`src/rtl/pwm_decoder.sv`:
```
// pwm_decoder: measures the high time and period of one PWM input in units of the shared tick.
// Latency: 2 clk synchronizer, then results register on the tick that sees the closing rising edge.
// Backpressure: none; meas_valid is a 1-clk pulse and the consumer must take the outputs when it appears.

module pwm_decoder #(
    parameter int CNT_W   = 16,
    parameter int TIMEOUT = 1024
) (
    input  logic             clk,
    input  logic             rst,
    input  logic             tick,
    input  logic             pwm_in,
    output logic [CNT_W-1:0] high_cnt,
    output logic [CNT_W-1:0] period_cnt,
    output logic [7:0]       duty8,
    output logic             meas_valid,
    output logic             stuck_hi,
    output logic             stuck_lo
);

    typedef enum logic [1:0] {
        ST_IDLE = 2'd0,
        ST_HIGH = 2'd1,
        ST_LOW  = 2'd2
    } state_t;

    localparam logic [CNT_W-1:0] CNT_MAX  = {CNT_W{1'b1}};
    localparam logic [CNT_W-1:0] CNT_ONE  = CNT_W'(1);
    localparam logic [CNT_W-1:0] TMO      = CNT_W'(TIMEOUT);
    localparam logic [CNT_W-1:0] DUTY_MAX = CNT_W'(255);

    // synchronizer and sample-edge state
    logic             sync1_q, sync1_d;
    logic             sync2_q, sync2_d;
    logic [1:0]       warm_q, warm_d;
    logic             prev_q, prev_d;

    // measurement state
    state_t           state_q, state_d;
    logic [CNT_W-1:0] pc_q, pc_d;
    logic [CNT_W-1:0] hc_q, hc_d;

    // registered outputs
    logic [CNT_W-1:0] high_cnt_q, high_cnt_d;
    logic [CNT_W-1:0] period_cnt_q, period_cnt_d;
    logic [7:0]       duty8_q, duty8_d;
    logic             meas_valid_q, meas_valid_d;
    logic             stuck_hi_q, stuck_hi_d;
    logic             stuck_lo_q, stuck_lo_d;

    // combinational helpers
    logic             samp_en;
    logic             s;
    logic             rise;
    logic             fall;
    logic [CNT_W-1:0] pc_inc;
    logic [CNT_W-1:0] hc_inc;
    logic [7:0]       duty_meas;
    logic             tmo_hit;

    // Input path: 2-flop synchronizer and tick-qualified edge detection.
    // warm_q holds sampling off until the synchronizer carries a real sample, so an input
    // that is already high at reset release is never seen as a 0->1 edge.
    always_comb begin
        sync1_d = pwm_in;
        sync2_d = sync1_q;
        warm_d  = {warm_q[0], 1'b1};
        samp_en = tick & warm_q[1];
        s       = sync2_q;
        rise    = samp_en & s & ~prev_q;
        fall    = samp_en & ~s & prev_q;
        prev_d  = samp_en ? s : prev_q;
    end

    // Saturating counter increments, duty code of the running high count, timeout detect.
    always_comb begin
        pc_inc    = (pc_q == CNT_MAX) ? pc_q : pc_q + CNT_ONE;
        hc_inc    = (hc_q == CNT_MAX) ? hc_q : hc_q + CNT_ONE;
        duty_meas = (hc_q > DUTY_MAX) ? 8'hFF : hc_q[7:0];
        tmo_hit   = (pc_inc >= TMO);
    end

    // Measurement FSM: next state, counters and published results; only tick cycles advance it.
    always_comb begin
        state_d      = state_q;
        pc_d         = pc_q;
        hc_d         = hc_q;
        high_cnt_d   = high_cnt_q;
        period_cnt_d = period_cnt_q;
        duty8_d      = duty8_q;
        stuck_hi_d   = stuck_hi_q;
        stuck_lo_d   = stuck_lo_q;
        meas_valid_d = 1'b0;

        if (samp_en) begin
            case (state_q)
                ST_IDLE: begin
                    if (rise) begin
                        // first edge only opens a period; nothing to publish yet
                        pc_d       = CNT_ONE;
                        hc_d       = CNT_ONE;
                        stuck_hi_d = 1'b0;
                        stuck_lo_d = 1'b0;
                        state_d    = ST_HIGH;
                    end else if (pc_q < TMO) begin
                        // pc parks at TMO once reached, so the stuck report happens once
                        pc_d = pc_inc;
                        if (tmo_hit) begin
                            high_cnt_d   = '0;
                            period_cnt_d = '0;
                            stuck_hi_d   = s;
                            stuck_lo_d   = ~s;
                            duty8_d      = s ? 8'hFF : 8'h00;
                            meas_valid_d = 1'b1;
                        end
                    end
                end

                ST_HIGH: begin
                    pc_d = pc_inc;
                    if (s) begin
                        hc_d = hc_inc;
                    end
                    if (fall) begin
                        state_d = ST_LOW;
                    end
                    if (tmo_hit) begin
                        high_cnt_d   = '0;
                        period_cnt_d = '0;
                        stuck_hi_d   = s;
                        stuck_lo_d   = ~s;
                        duty8_d      = s ? 8'hFF : 8'h00;
                        meas_valid_d = 1'b1;
                        pc_d         = TMO;
                        state_d      = ST_IDLE;
                    end
                end

                ST_LOW: begin
                    if (rise) begin
                        // the closing edge wins over a coincident timeout and belongs to the next period
                        high_cnt_d   = hc_q;
                        period_cnt_d = pc_q;
                        duty8_d      = duty_meas;
                        meas_valid_d = 1'b1;
                        pc_d         = CNT_ONE;
                        hc_d         = CNT_ONE;
                        state_d      = ST_HIGH;
                    end else begin
                        pc_d = pc_inc;
                        if (tmo_hit) begin
                            high_cnt_d   = '0;
                            period_cnt_d = '0;
                            stuck_hi_d   = s;
                            stuck_lo_d   = ~s;
                            duty8_d      = s ? 8'hFF : 8'h00;
                            meas_valid_d = 1'b1;
                            pc_d         = TMO;
                            state_d      = ST_IDLE;
                        end
                    end
                end

                default: begin
                    state_d = ST_IDLE;
                end
            endcase
        end
    end

    // State and output registers; reset discards any partial measurement.
    always_ff @(posedge clk or posedge rst) begin
        if (rst) begin
            sync1_q      <= 1'b0;
            sync2_q      <= 1'b0;
            warm_q       <= 2'b00;
            prev_q       <= 1'b1;
            state_q      <= ST_IDLE;
            pc_q         <= '0;
            hc_q         <= '0;
            high_cnt_q   <= '0;
            period_cnt_q <= '0;
            duty8_q      <= 8'h00;
            meas_valid_q <= 1'b0;
            stuck_hi_q   <= 1'b0;
            stuck_lo_q   <= 1'b0;
        end else begin
            sync1_q      <= sync1_d;
            sync2_q      <= sync2_d;
            warm_q       <= warm_d;
            prev_q       <= prev_d;
            state_q      <= state_d;
            pc_q         <= pc_d;
            hc_q         <= hc_d;
            high_cnt_q   <= high_cnt_d;
            period_cnt_q <= period_cnt_d;
            duty8_q      <= duty8_d;
            meas_valid_q <= meas_valid_d;
            stuck_hi_q   <= stuck_hi_d;
            stuck_lo_q   <= stuck_lo_d;
        end
    end

    assign high_cnt   = high_cnt_q;
    assign period_cnt = period_cnt_q;
    assign duty8      = duty8_q;
    assign meas_valid = meas_valid_q;
    assign stuck_hi   = stuck_hi_q;
    assign stuck_lo   = stuck_lo_q;

    // a publish never repeats on the next clk, and the two stuck flags are exclusive
    a_valid_pulse: assert property (@(posedge clk) disable iff (rst) meas_valid_q |=> !meas_valid_q);
    a_stuck_excl:  assert property (@(posedge clk) disable iff (rst) !(stuck_hi_q && stuck_lo_q));

endmodule
```
`config.mk`:
```
export PLATFORM = ihp-sg13g2
export DESIGN_NAME = pwm_decoder
export DESIGN_NICKNAME = d
export VERILOG_FILES = /design/src/rtl/pwm_decoder.sv
export SDC_FILE = /design/constraint.sdc
export NUM_CORES = 1
export LEC_CHECK = 0
export BUFFER_PORTS_ARGS = -buffer_cell sg13g2_buf_4
export CORE_ASPECT_RATIO = 1.4
export CORE_UTILIZATION = 45
export CTS_BUF_LIST = sg13g2_buf_4
export DETAILED_ROUTE_END_ITERATION = 7
export PLACE_DENSITY = 0.73
export RECOVER_POWER = 25
export SLEW_MARGIN = 20
export SYNTH_ARGS = -nofsm -noshare
export SYNTH_HDL_FRONTEND = slang
export SYNTH_SLANG_ARGS = --single-unit
```
`constraint.sdc`:
```
create_clock -name clk -period 1.66 [get_ports clk]
set_input_delay 0.083 -clock clk [delete_from_list [all_inputs] [get_ports clk]]
set_output_delay 0.083 -clock clk [all_outputs]
set_load 0.05 [all_outputs]
```
==> flow_summary.ini, run 1 <==
[status]
status = finished with violations
violations = fanout limit

[cells_and_area]
instances_no_fill = 556
antennaDiodeCount = 0
regArea_um2 = 4020
area_growth_pct = 14.4
final_common_cell = dfrbpq_1
final_nets = 548
stdcell_area_um2 = 8550
final_cell_mix = dfrbpq_1 (82), o21ai_1 (66), inv_1 (64)
fillers = 914
multiInputGateArea_um2 = 2860
drive_gt1_frac = 0.133

[worst_setup_path]
endpoint_kind = register
max_stage_delay_ps = 400
r2r-start = pc_q[0]
crit_buf_inv = 1
r2r_slack_ps = 190
crit_slowest_cell = a221oi_1
worst-path-stages = 6
r2r_cells = 6
r2r-end = pc_q[9]
endpoint = pc_q[9]
crit_family = simple AND/OR/NAND/NOR gates
crit_arrival_ps = 1640
crit_chain = and4_1, and4_2, nor2_2, a221oi_1, buf_1, nor3_1
worst_ep_required_time_ps = 1830
crit_path_start_kind = register
crit_start = pc_q[0]
critPathKind = reg -> reg
crit_fanout = 7

[sta]
tns_ps = 0
max_slew_margin = 0.823
final.min_clock_period_ps = 1470
drv_fanout = 1
holdWs_ps = 65.4
finClkSkew_ps = 6.59
finalCritPeriodShare = 0.884
setup_violations = 0
drv_slew = 0
fmax_mhz = 681
hold_viol = 0
grt_setup_unrepaired = no
fin_ws_ps = 192
worst_pin_slew_ps = 444

[place]
gp_congestion = 0.473
place_inst = 520
io_buffers = 46
dpl.hpwl_mm = 10.2
dpl-instance-area_um2 = 8180
pre_cts_slack_ps = 163

[worst_hold_path]
holdCritPathClass = in -> reg

[global_route]
grt_pass1_wl_mm = 22.1
grt_pass1_vias = 3457
gr-total-overflow = 0
grtUsageTotal = 0.0705
antenna_found_initial = 0
grt_max_degree = 17

[die]
core-area_um2 = 16000
die_area_um2 = 27000
die_w_um = 144
initial_utilization = 0.467
io_pins = 47
die_h_um = 187
n_tap_cell = 0
num_rows = 39

[cts]
clk_pin_slew_ps = 50
cts_tree = done
clkSinkCount = 82
clockBufferDepth = 2
cts_buffers = 17
h-tree-depth = 4
root_buffer = buf_4
ctsResizeCount = 0
clock_latency_ps = 290

[yosys]
synth_cell_types = 33
yosysSeqAreaShare = 0.538
syn_area_um2 = 7470
postSynthCellCount = 453
postSynthAreaPerCell_um2 = 16.5
syn_nets = 457
synth_seq_cells = 82
ys_warn_count = 1

[detailed_routing]
drt-wirelength-per-cell_um = 24.0
routed_wl_mm = 13.3
wl_metal3_mm = 5.30
vias = 3535
drt_first_iter_violations = 188
wl_metal2_mm = 7.43
routed_via_density = 6.36
first_pass_iters = 4
detail-route-antenna-nets = 0
drc = 0
dr_wl_metal4_um = 574

[power_and_ir_drop]
leakagePower_nw = 503
power_density_nw_per_um2 = 819
vdd_drop_max_v = 0.0113

[run]
max_cap_violations = 0
-- worst min-delay path: stages --
cell and delay (ps):
buf_4 60, nand2_1 100, o21ai_1 70
-- Yosys cell counts --
cell type / number / area (µm²)
or4_1: 1 / 14.5
dfrbpq_1: 82 / 4020
a221oi_1: 15 / 218
tiehi: 1 / 7.26
a21oi_2: 2 / 29.0
nor2_2: 4 / 43.5
buf_8: 4 / 94.3
buf_4: 4 / 58.1
nand2_1: 55 / 399
and4_2: 1 / 16.3
or2_1: 7 / 63.5
and4_1: 8 / 116
xnor2_1: 1 / 14.5
a21o_1: 14 / 178
buf_1: 7 / 50.8
nor3_1: 10 / 90.7
o21ai_1: 66 / 599
nor4_1: 3 / 32.7
nor2_1: 15 / 109
and3_1: 8 / 102
and2_1: 13 / 118
or3_1: 4 / 50.8
a21oi_1: 20 / 181
nand2b_1: 5 / 45.4
nor4_2: 3 / 65.3
nor2b_1: 3 / 27.2
nand4_1: 11 / 120
nand3_1: 16 / 145
buf_2: 11 / 99.8
a22oi_1: 7 / 75.9
nand2_2: 1 / 10.9
inv_2: 1 / 7.26
inv_1: 50 / 272
-- how the worst min path moves through the flow --
stage                      start  endpoint  slack (ps)  cells after the start
after floorplan           pwm_in   sync1_q         120                      0
after global placement    pwm_in   sync1_q         180                      1
after detailed placement  pwm_in   sync1_q         180                      1
after CTS                   tick    prev_q          50                      3
after global routing        tick    prev_q          40                      3
final                       tick    prev_q          70                      3
-- area by class of cell --
| class | instances | area share |
|---|---|---|
| Clock buffer | 17 | 0.0289 |
| Clock inverter | 14 | 0.00892 |
| Inverter | 51 | 0.0327 |
| Multi-Input combinational cell | 293 | 0.335 |
| Sequential cell | 82 | 0.470 |
| Tie cell | 1 | 0.000849 |
| Timing Repair Buffer | 98 | 0.124 |
-- per-layer routing --
layer,track usage,vias up,share of wire
Metal1,-,1831,-
Metal2,0.188,1602,0.56
Metal3,0.100,97,0.40
Metal4,0.00130,5,0.043
Metal5,0,-,0.0034
-- logic make-up after synthesis --
kind of cell | Yosys count | synth area share
AND/OR/NAND/NOR | 168 | 0.210
AO/OA/AOI/OAI | 124 | 0.171
flip-flops | 82 | 0.538
buffers and inverters | 77 | 0.0780
XOR/XNOR | 1 | 0.00194
other | 1 | 0.000971
-- where the power goes --
part | switching (mW) | internal (mW)
Clock | 0.459 | 0.399
Sequential | 0.334 | 3.61
Combinational | 1.41 | 0.792
Total | 2.20 | 4.80
-- state kept, by name, summed over array words and instances, names as in the netlist --
name,count
prev_q,1
period_cnt,16
hc_q,16
sync1_q,1
stuck_hi,1
s,1
duty8,8
state_q,2
stuck_lo,1
warm_q,2
pc_q,16
high_cnt,16
meas_valid,1
-- timing repair --
action                     CTS  global route
hold endpoints to repair     1             0
setup buffers                0             4
hold buffers                 1             0
setup endpoints to repair    0             1
-- stage by stage --
stage               power (mW)  utilization
floorplan                 5.39            -
global placement          6.16        0.512
detailed placement        6.20        0.512
CTS                       7.06        0.533
global route              7.37        0.534
finish                    7.00        0.534
Power figures use the tool's default switching activity.
==> run 2, diff against run 1 <==
--- a/config.mk
+++ b/config.mk
@@ -6,11 +6,13 @@
 export NUM_CORES = 1
 export LEC_CHECK = 0
 export BUFFER_PORTS_ARGS = -buffer_cell sg13g2_buf_4
+export CELL_PAD_IN_SITES_DETAIL_PLACEMENT = 1
+export CELL_PAD_IN_SITES_GLOBAL_PLACEMENT = 1
 export CORE_ASPECT_RATIO = 1.4
-export CORE_UTILIZATION = 45
+export CORE_UTILIZATION = 43
 export CTS_BUF_LIST = sg13g2_buf_4
 export DETAILED_ROUTE_END_ITERATION = 7
-export PLACE_DENSITY = 0.73
+export PLACE_DENSITY = 0.84
 export RECOVER_POWER = 25
 export SLEW_MARGIN = 20
 export SYNTH_ARGS = -nofsm -noshare
==> run 2 against run 1 <==
Net effect:
- the flow still finishes with violations (fanout limit)
- sequential cell count did not move
- first-iteration DRC count fell by 9.0%
- die area rose by 3.6%
- global-route usage rose by 0.60 points
- clock power fell by 1%
- critical path depth did not move
- fmax fell by 0.41%
- clock skew fell by 0.93 ps
- worst hold slack improved by 8.3 ps
- final cell count fell by 0.18%
- critical path type unchanged
- largest cell class unchanged
==> flow_summary.ini, run 2 (synthesis gave the netlist of run 1 again) <==
[detailed_routing]
drt-wirelength-per-cell_um = 26.9
routed_wl_mm = 14.9
drc = 0
drt_first_iter_violations = 171
dr_wl_metal4_um = 932
vias = 3591
wl_metal3_mm = 5.53
routed_via_density = 6.47
wl_metal2_mm = 8.44
detail-route-antenna-nets = 0
first_pass_iters = 4

[run]
max_cap_violations = 0

[die]
die_w_um = 146
io_pins = 47
n_tap_cell = 0
core-area_um2 = 16800
initial_utilization = 0.446
die_h_um = 191
num_rows = 40
die_area_um2 = 28000

[worst_hold_path]
holdCritPathClass = in -> reg

[worst_setup_path]
r2r-end = hc_q[6]
crit_arrival_ps = 1620
worst_ep_required_time_ps = 1810
crit_start = hc_q[2]
crit_path_start_kind = register
endpoint = hc_q[6]
r2r_cells = 6
critPathKind = reg -> reg
r2r_slack_ps = 190
endpoint_kind = register
r2r-start = hc_q[2]
crit_fanout = 7

[status]
status = finished with violations
violations = fanout limit

[power_and_ir_drop]
clkPwrFrac = 0.124
vdd_drop_max_v = 0.0128
seqPwrFrac = 0.576
power_density_nw_per_um2 = 817
leakagePower_nw = 507
power_frac_comb = 0.301
p_switching_mw = 2.23
p_int_mw = 4.63
switching_share = 0.325

[place]
dpl.hpwl_mm = 11.8
gp_congestion = 0.468
io_buffers = 46

[cts]
clk_pin_slew_ps = 50
clockBufferDepth = 2
clkSinkCount = 82
cts_tree = done
cts_buffers = 17
clock_latency_ps = 290
root_buffer = buf_4
h-tree-depth = 4

[sta]
finClkSkew_ps = 5.66
drv_slew = 0
final.min_clock_period_ps = 1470
fmax_mhz = 679
finalCritPeriodShare = 0.888
hold_viol = 0
setup_violations = 0
max_slew_margin = 0.848
drv_fanout = 1
grt_setup_unrepaired = no
tns_ps = 0
worst_pin_slew_ps = 382

[cells_and_area]
antennaDiodeCount = 0
final_common_cell = dfrbpq_1
fillers = 1164
area_growth_pct = 12.4
final_nets = 547
post-route-util = 0.501
drive_gt1_frac = 0.0901
final_cell_mix = dfrbpq_1 (82), buf_1 (73), o21ai_1 (66)

[global_route]
gr-total-overflow = 0
antenna_found_initial = 0
grtUsageTotal = 0.0764
grt_pass1_vias = 3556
grt_pass1_wl_mm = 23.9
grt_max_degree = 17
==> run 2: cell count changes in the layout (fill, tap and decap cells not counted), sizes merged <==
cell and delta:
buf -2, dlygate4sd3 +1
==> run 2: final cells by class <==
cell class	count	area, µm²	share of cell area
clock inverter	14	76.2	0.00908
multi-input combinational	293	2870	0.342
tie	1	7.26	0.000864
clock buffer	17	247	0.0294
sequential	82	4020	0.478
inverter	51	279	0.0333
timing repair buffer	97	900	0.107
==> run 2: power by group through the flow <==
| stage | combinational (mW) | clock [mW] | sequential (mW) |
|---|---|---|---|
| after global routing | 2.24 | 0.973 | 4.01 |
| after global placement | 2.20 | 0 | 3.97 |
| after detailed placement | 2.26 | 0 | 4.00 |
| after CTS | 2.28 | 0.884 | 3.97 |
| after floorplan | 0.790 | 0 | 4.60 |
| final | 2.06 | 0.847 | 3.95 |
==> run 2: timing repair <==
item / in CTS / in global routing
setup endpoints to repair: 0 / 1
resized for setup: 0 / 1
hold buffers: 1 / 1
hold endpoints to repair: 1 / 2
setup buffers: 0 / 0
==> run 2: worst min path at each step <==
stage	startpoint	end	slack, ps	cells after the start
after floorplan	pwm_in	sync1_q	120	0
after global placement	pwm_in	sync1_q	180	1
after detailed placement	pwm_in	sync1_q	180	1
after CTS	rst	stuck_lo	10	2
after global routing	tick	prev_q	60	3
final	tick	prev_q	70	3
==> run 2: critical path, stage by stage (launching register included) <==
cell,delay (ps)
dfrbpq_1,260
and4_1,280
nand3_1,100
o21ai_1,160
buf_1,180
nand2_1,230
a22oi_1,130
==> run 2: stage by stage <==
step           power, mW  setup slack [ps]  instance area [µm²]  std cells  hold WS [ps]
3_5_place_dp        6.26               159                 8240        522           179
2_1_floorplan       5.39               481                 7470        453           115
3_3_place_gp        6.17               253                 8240        522           178
4_1_cts             7.13               136                 8580        554          13.2
6_report            6.86               186                 8400        555          73.8
5_1_grt             7.22              30.9                 8400        555          57.3
==> run 2: metal layers <==
metal | up-vias | global-route usage | part of all wire
Metal1 | 1830 | - | -
Metal2 | 1652 | 0.220 | 0.56
Metal3 | 107 | 0.0983 | 0.37
Metal4 | 2 | 0.00281 | 0.062
Metal5 | - | 0 | 0.0026
==> run 3, diff against run 2 <==
--- a/config.mk
+++ b/config.mk
@@ -9,10 +9,10 @@
 export CELL_PAD_IN_SITES_DETAIL_PLACEMENT = 1
 export CELL_PAD_IN_SITES_GLOBAL_PLACEMENT = 1
 export CORE_ASPECT_RATIO = 1.4
-export CORE_UTILIZATION = 43
+export CORE_UTILIZATION = 35
 export CTS_BUF_LIST = sg13g2_buf_4
 export DETAILED_ROUTE_END_ITERATION = 7
-export PLACE_DENSITY = 0.84
+export PLACE_DENSITY = 0.71
 export RECOVER_POWER = 25
 export SLEW_MARGIN = 20
 export SYNTH_ARGS = -nofsm -noshare
==> run 3 against run 2 <==
Net effect:
- the flow still finishes with violations (fanout limit)
- non-clock buffer count shrank 3
- via count down 1.3%
- sequential power hardly changed
- wire length increased by 3.4%
- worst hold slack better by 60 ps
- critical path type unchanged
- critical endpoint is now duty8[5]
==> flow_summary.ini, run 3 (synthesis gave the netlist of run 1 again) <==
[sta]
grt_setup_unrepaired = no
fmax_mhz = 681
setup_violations = 0
final.min_clock_period_ps = 1470
worst_pin_slew_ps = 413
tns_ps = 0
finClkSkew_ps = 8.14
drv_fanout = 1
drv_slew = 0
hold_viol = 0
finalCritPeriodShare = 0.884
max_slew_margin = 0.835

[cts]
clk_pin_slew_ps = 50
cts_tree = done
h-tree-depth = 4
clock_latency_ps = 300
root_buffer = buf_4
clockBufferDepth = 2
clkSinkCount = 82
cts_buffers = 17
cts_setup_buffers = 0

[global_route]
antenna_found_initial = 0
grt_max_degree = 17
grt_pass1_wl_mm = 24.8
gr-total-overflow = 0
grtUsageTotal = 0.0658
grt_pass1_vias = 3678

[detailed_routing]
routed_wl_mm = 15.5
drt-wirelength-per-cell_um = 28.0
detail-route-antenna-nets = 0
wl_metal3_mm = 5.90
dr_wl_metal4_um = 411
drt_first_iter_violations = 207
routed_via_density = 6.42
drc = 0
vias = 3545
first_pass_iters = 4
wl_metal2_mm = 9.14

[cells_and_area]
final_cell_mix = dfrbpq_1 (82), o21ai_1 (66), inv_1 (64)
final_common_cell = dfrbpq_1
antennaDiodeCount = 0
drive_gt1_frac = 0.138
regArea_um2 = 4020
stdcell_area_um2 = 8540
final_nets = 544
area_growth_pct = 14.3
multiInputGateArea_um2 = 2860
fillers = 1473

[worst_setup_path]
crit_family = compound AO/OA/AOI/OAI gates
crit_path_start_kind = register
crit_fanout = 8
critPathKind = reg -> reg
crit_slowest_cell = dfrbpq_1
worst_ep_required_time_ps = 1830
max_stage_delay_ps = 250
endpoint_kind = register
crit_buf_inv = 2
crit_chain = nor4_2, nand3_1, a21o_1, buf_1, buf_1, a21o_1, o21ai_1
r2r_slack_ps = 190
crit_arrival_ps = 1630

[power_and_ir_drop]
clkPwrFrac = 0.124
vdd_drop_max_v = 0.0104
switching_share = 0.320
power_frac_comb = 0.316
p_switching_mw = 2.26
seqPwrFrac = 0.560
leakagePower_nw = 762
power_density_nw_per_um2 = 827
p_int_mw = 4.80

[die]
die_area_um2 = 32900
num_rows = 45
die_w_um = 158
io_pins = 47
core-area_um2 = 20900
n_tap_cell = 0
die_h_um = 208
initial_utilization = 0.357

[place]
dpl.hpwl_mm = 12.0
io_buffers = 46
gp_congestion = 0.497
dpl-instance-area_um2 = 8200

[worst_hold_path]
holdCritPathClass = in -> reg

[status]
violations = fanout limit
status = finished with violations

[run]
max_cap_violations = 0
[run 3: worst reg2reg max path: stages (launching register included)]
cell and delay (ps):
dfrbpq_1 250, nor4_2 240, nand3_1 120, a21o_1 210, buf_1 150, buf_1 140, a21o_1 130, o21ai_1 80
[run 3: cell type report]
class	instances	share of cell area
tie	1	0.000850
timing repair buffer	94	0.122
inverter	51	0.0327
clock inverter	14	0.00893
clock buffer	17	0.0289
sequential	82	0.471
multi-input combinational	293	0.336
[run 3: per-layer routing]
| metal | share of wire | up-vias | global-route usage |
|---|---|---|---|
| Metal3 | 0.38 | 64 | 0.0871 |
| Metal2 | 0.59 | 1655 | 0.189 |
| Metal4 | 0.027 | 0 | 0.00226 |
| Metal1 | - | 1826 | - |
| Metal5 | 0 | - | 0 |
[run 3: final timing paths]
check,startpoint,end,cells past startpoint
worst min-delay path,tick,prev_q,4
worst max-delay path,pc_q[10],duty8[5],7
worst max register to register,pc_q[10],duty8[5],7
max in group asynchronous,rst,period_cnt[9],4
min in group asynchronous,rst,sync1_q,2
worst min register to register,warm_q[0],warm_q[1],0
[run 3: per-stage QoR]
stage | utilization | hold WS, ps | cells | setup WS (ps) | power [mW]
global placement | 0.392 | 176 | 520 | 257 | 6.20
finish | 0.408 | 134 | 552 | 193 | 7.06
floorplan | - | 115 | 453 | 481 | 5.39
global route | 0.408 | 99.8 | 552 | 50.3 | 7.43
detailed placement | 0.392 | 176 | 520 | 223 | 6.26
CTS | 0.409 | 29.3 | 552 | 192 | 7.15
[run 3: what timing repair did]
| action | 4_1_cts | 5_1_grt |
|---|---|---|
| setup endpoints to repair | 0 | 0 |
| gates resized for setup | 0 | 0 |
| hold buffers | 1 | 0 |
| hold endpoints to repair | 1 | 0 |
[run 3: power by group through the flow]
| stage | combinational [mW] | sequential [mW] | clock, mW |
|---|---|---|---|
| final | 2.23 | 3.95 | 0.873 |
| after global routing | 2.42 | 4.02 | 0.981 |
| after CTS | 2.27 | 3.97 | 0.904 |
| after detailed placement | 2.26 | 4.00 | 0 |
| after global placement | 2.22 | 3.98 | 0 |
| after floorplan | 0.790 | 4.60 | 0 |
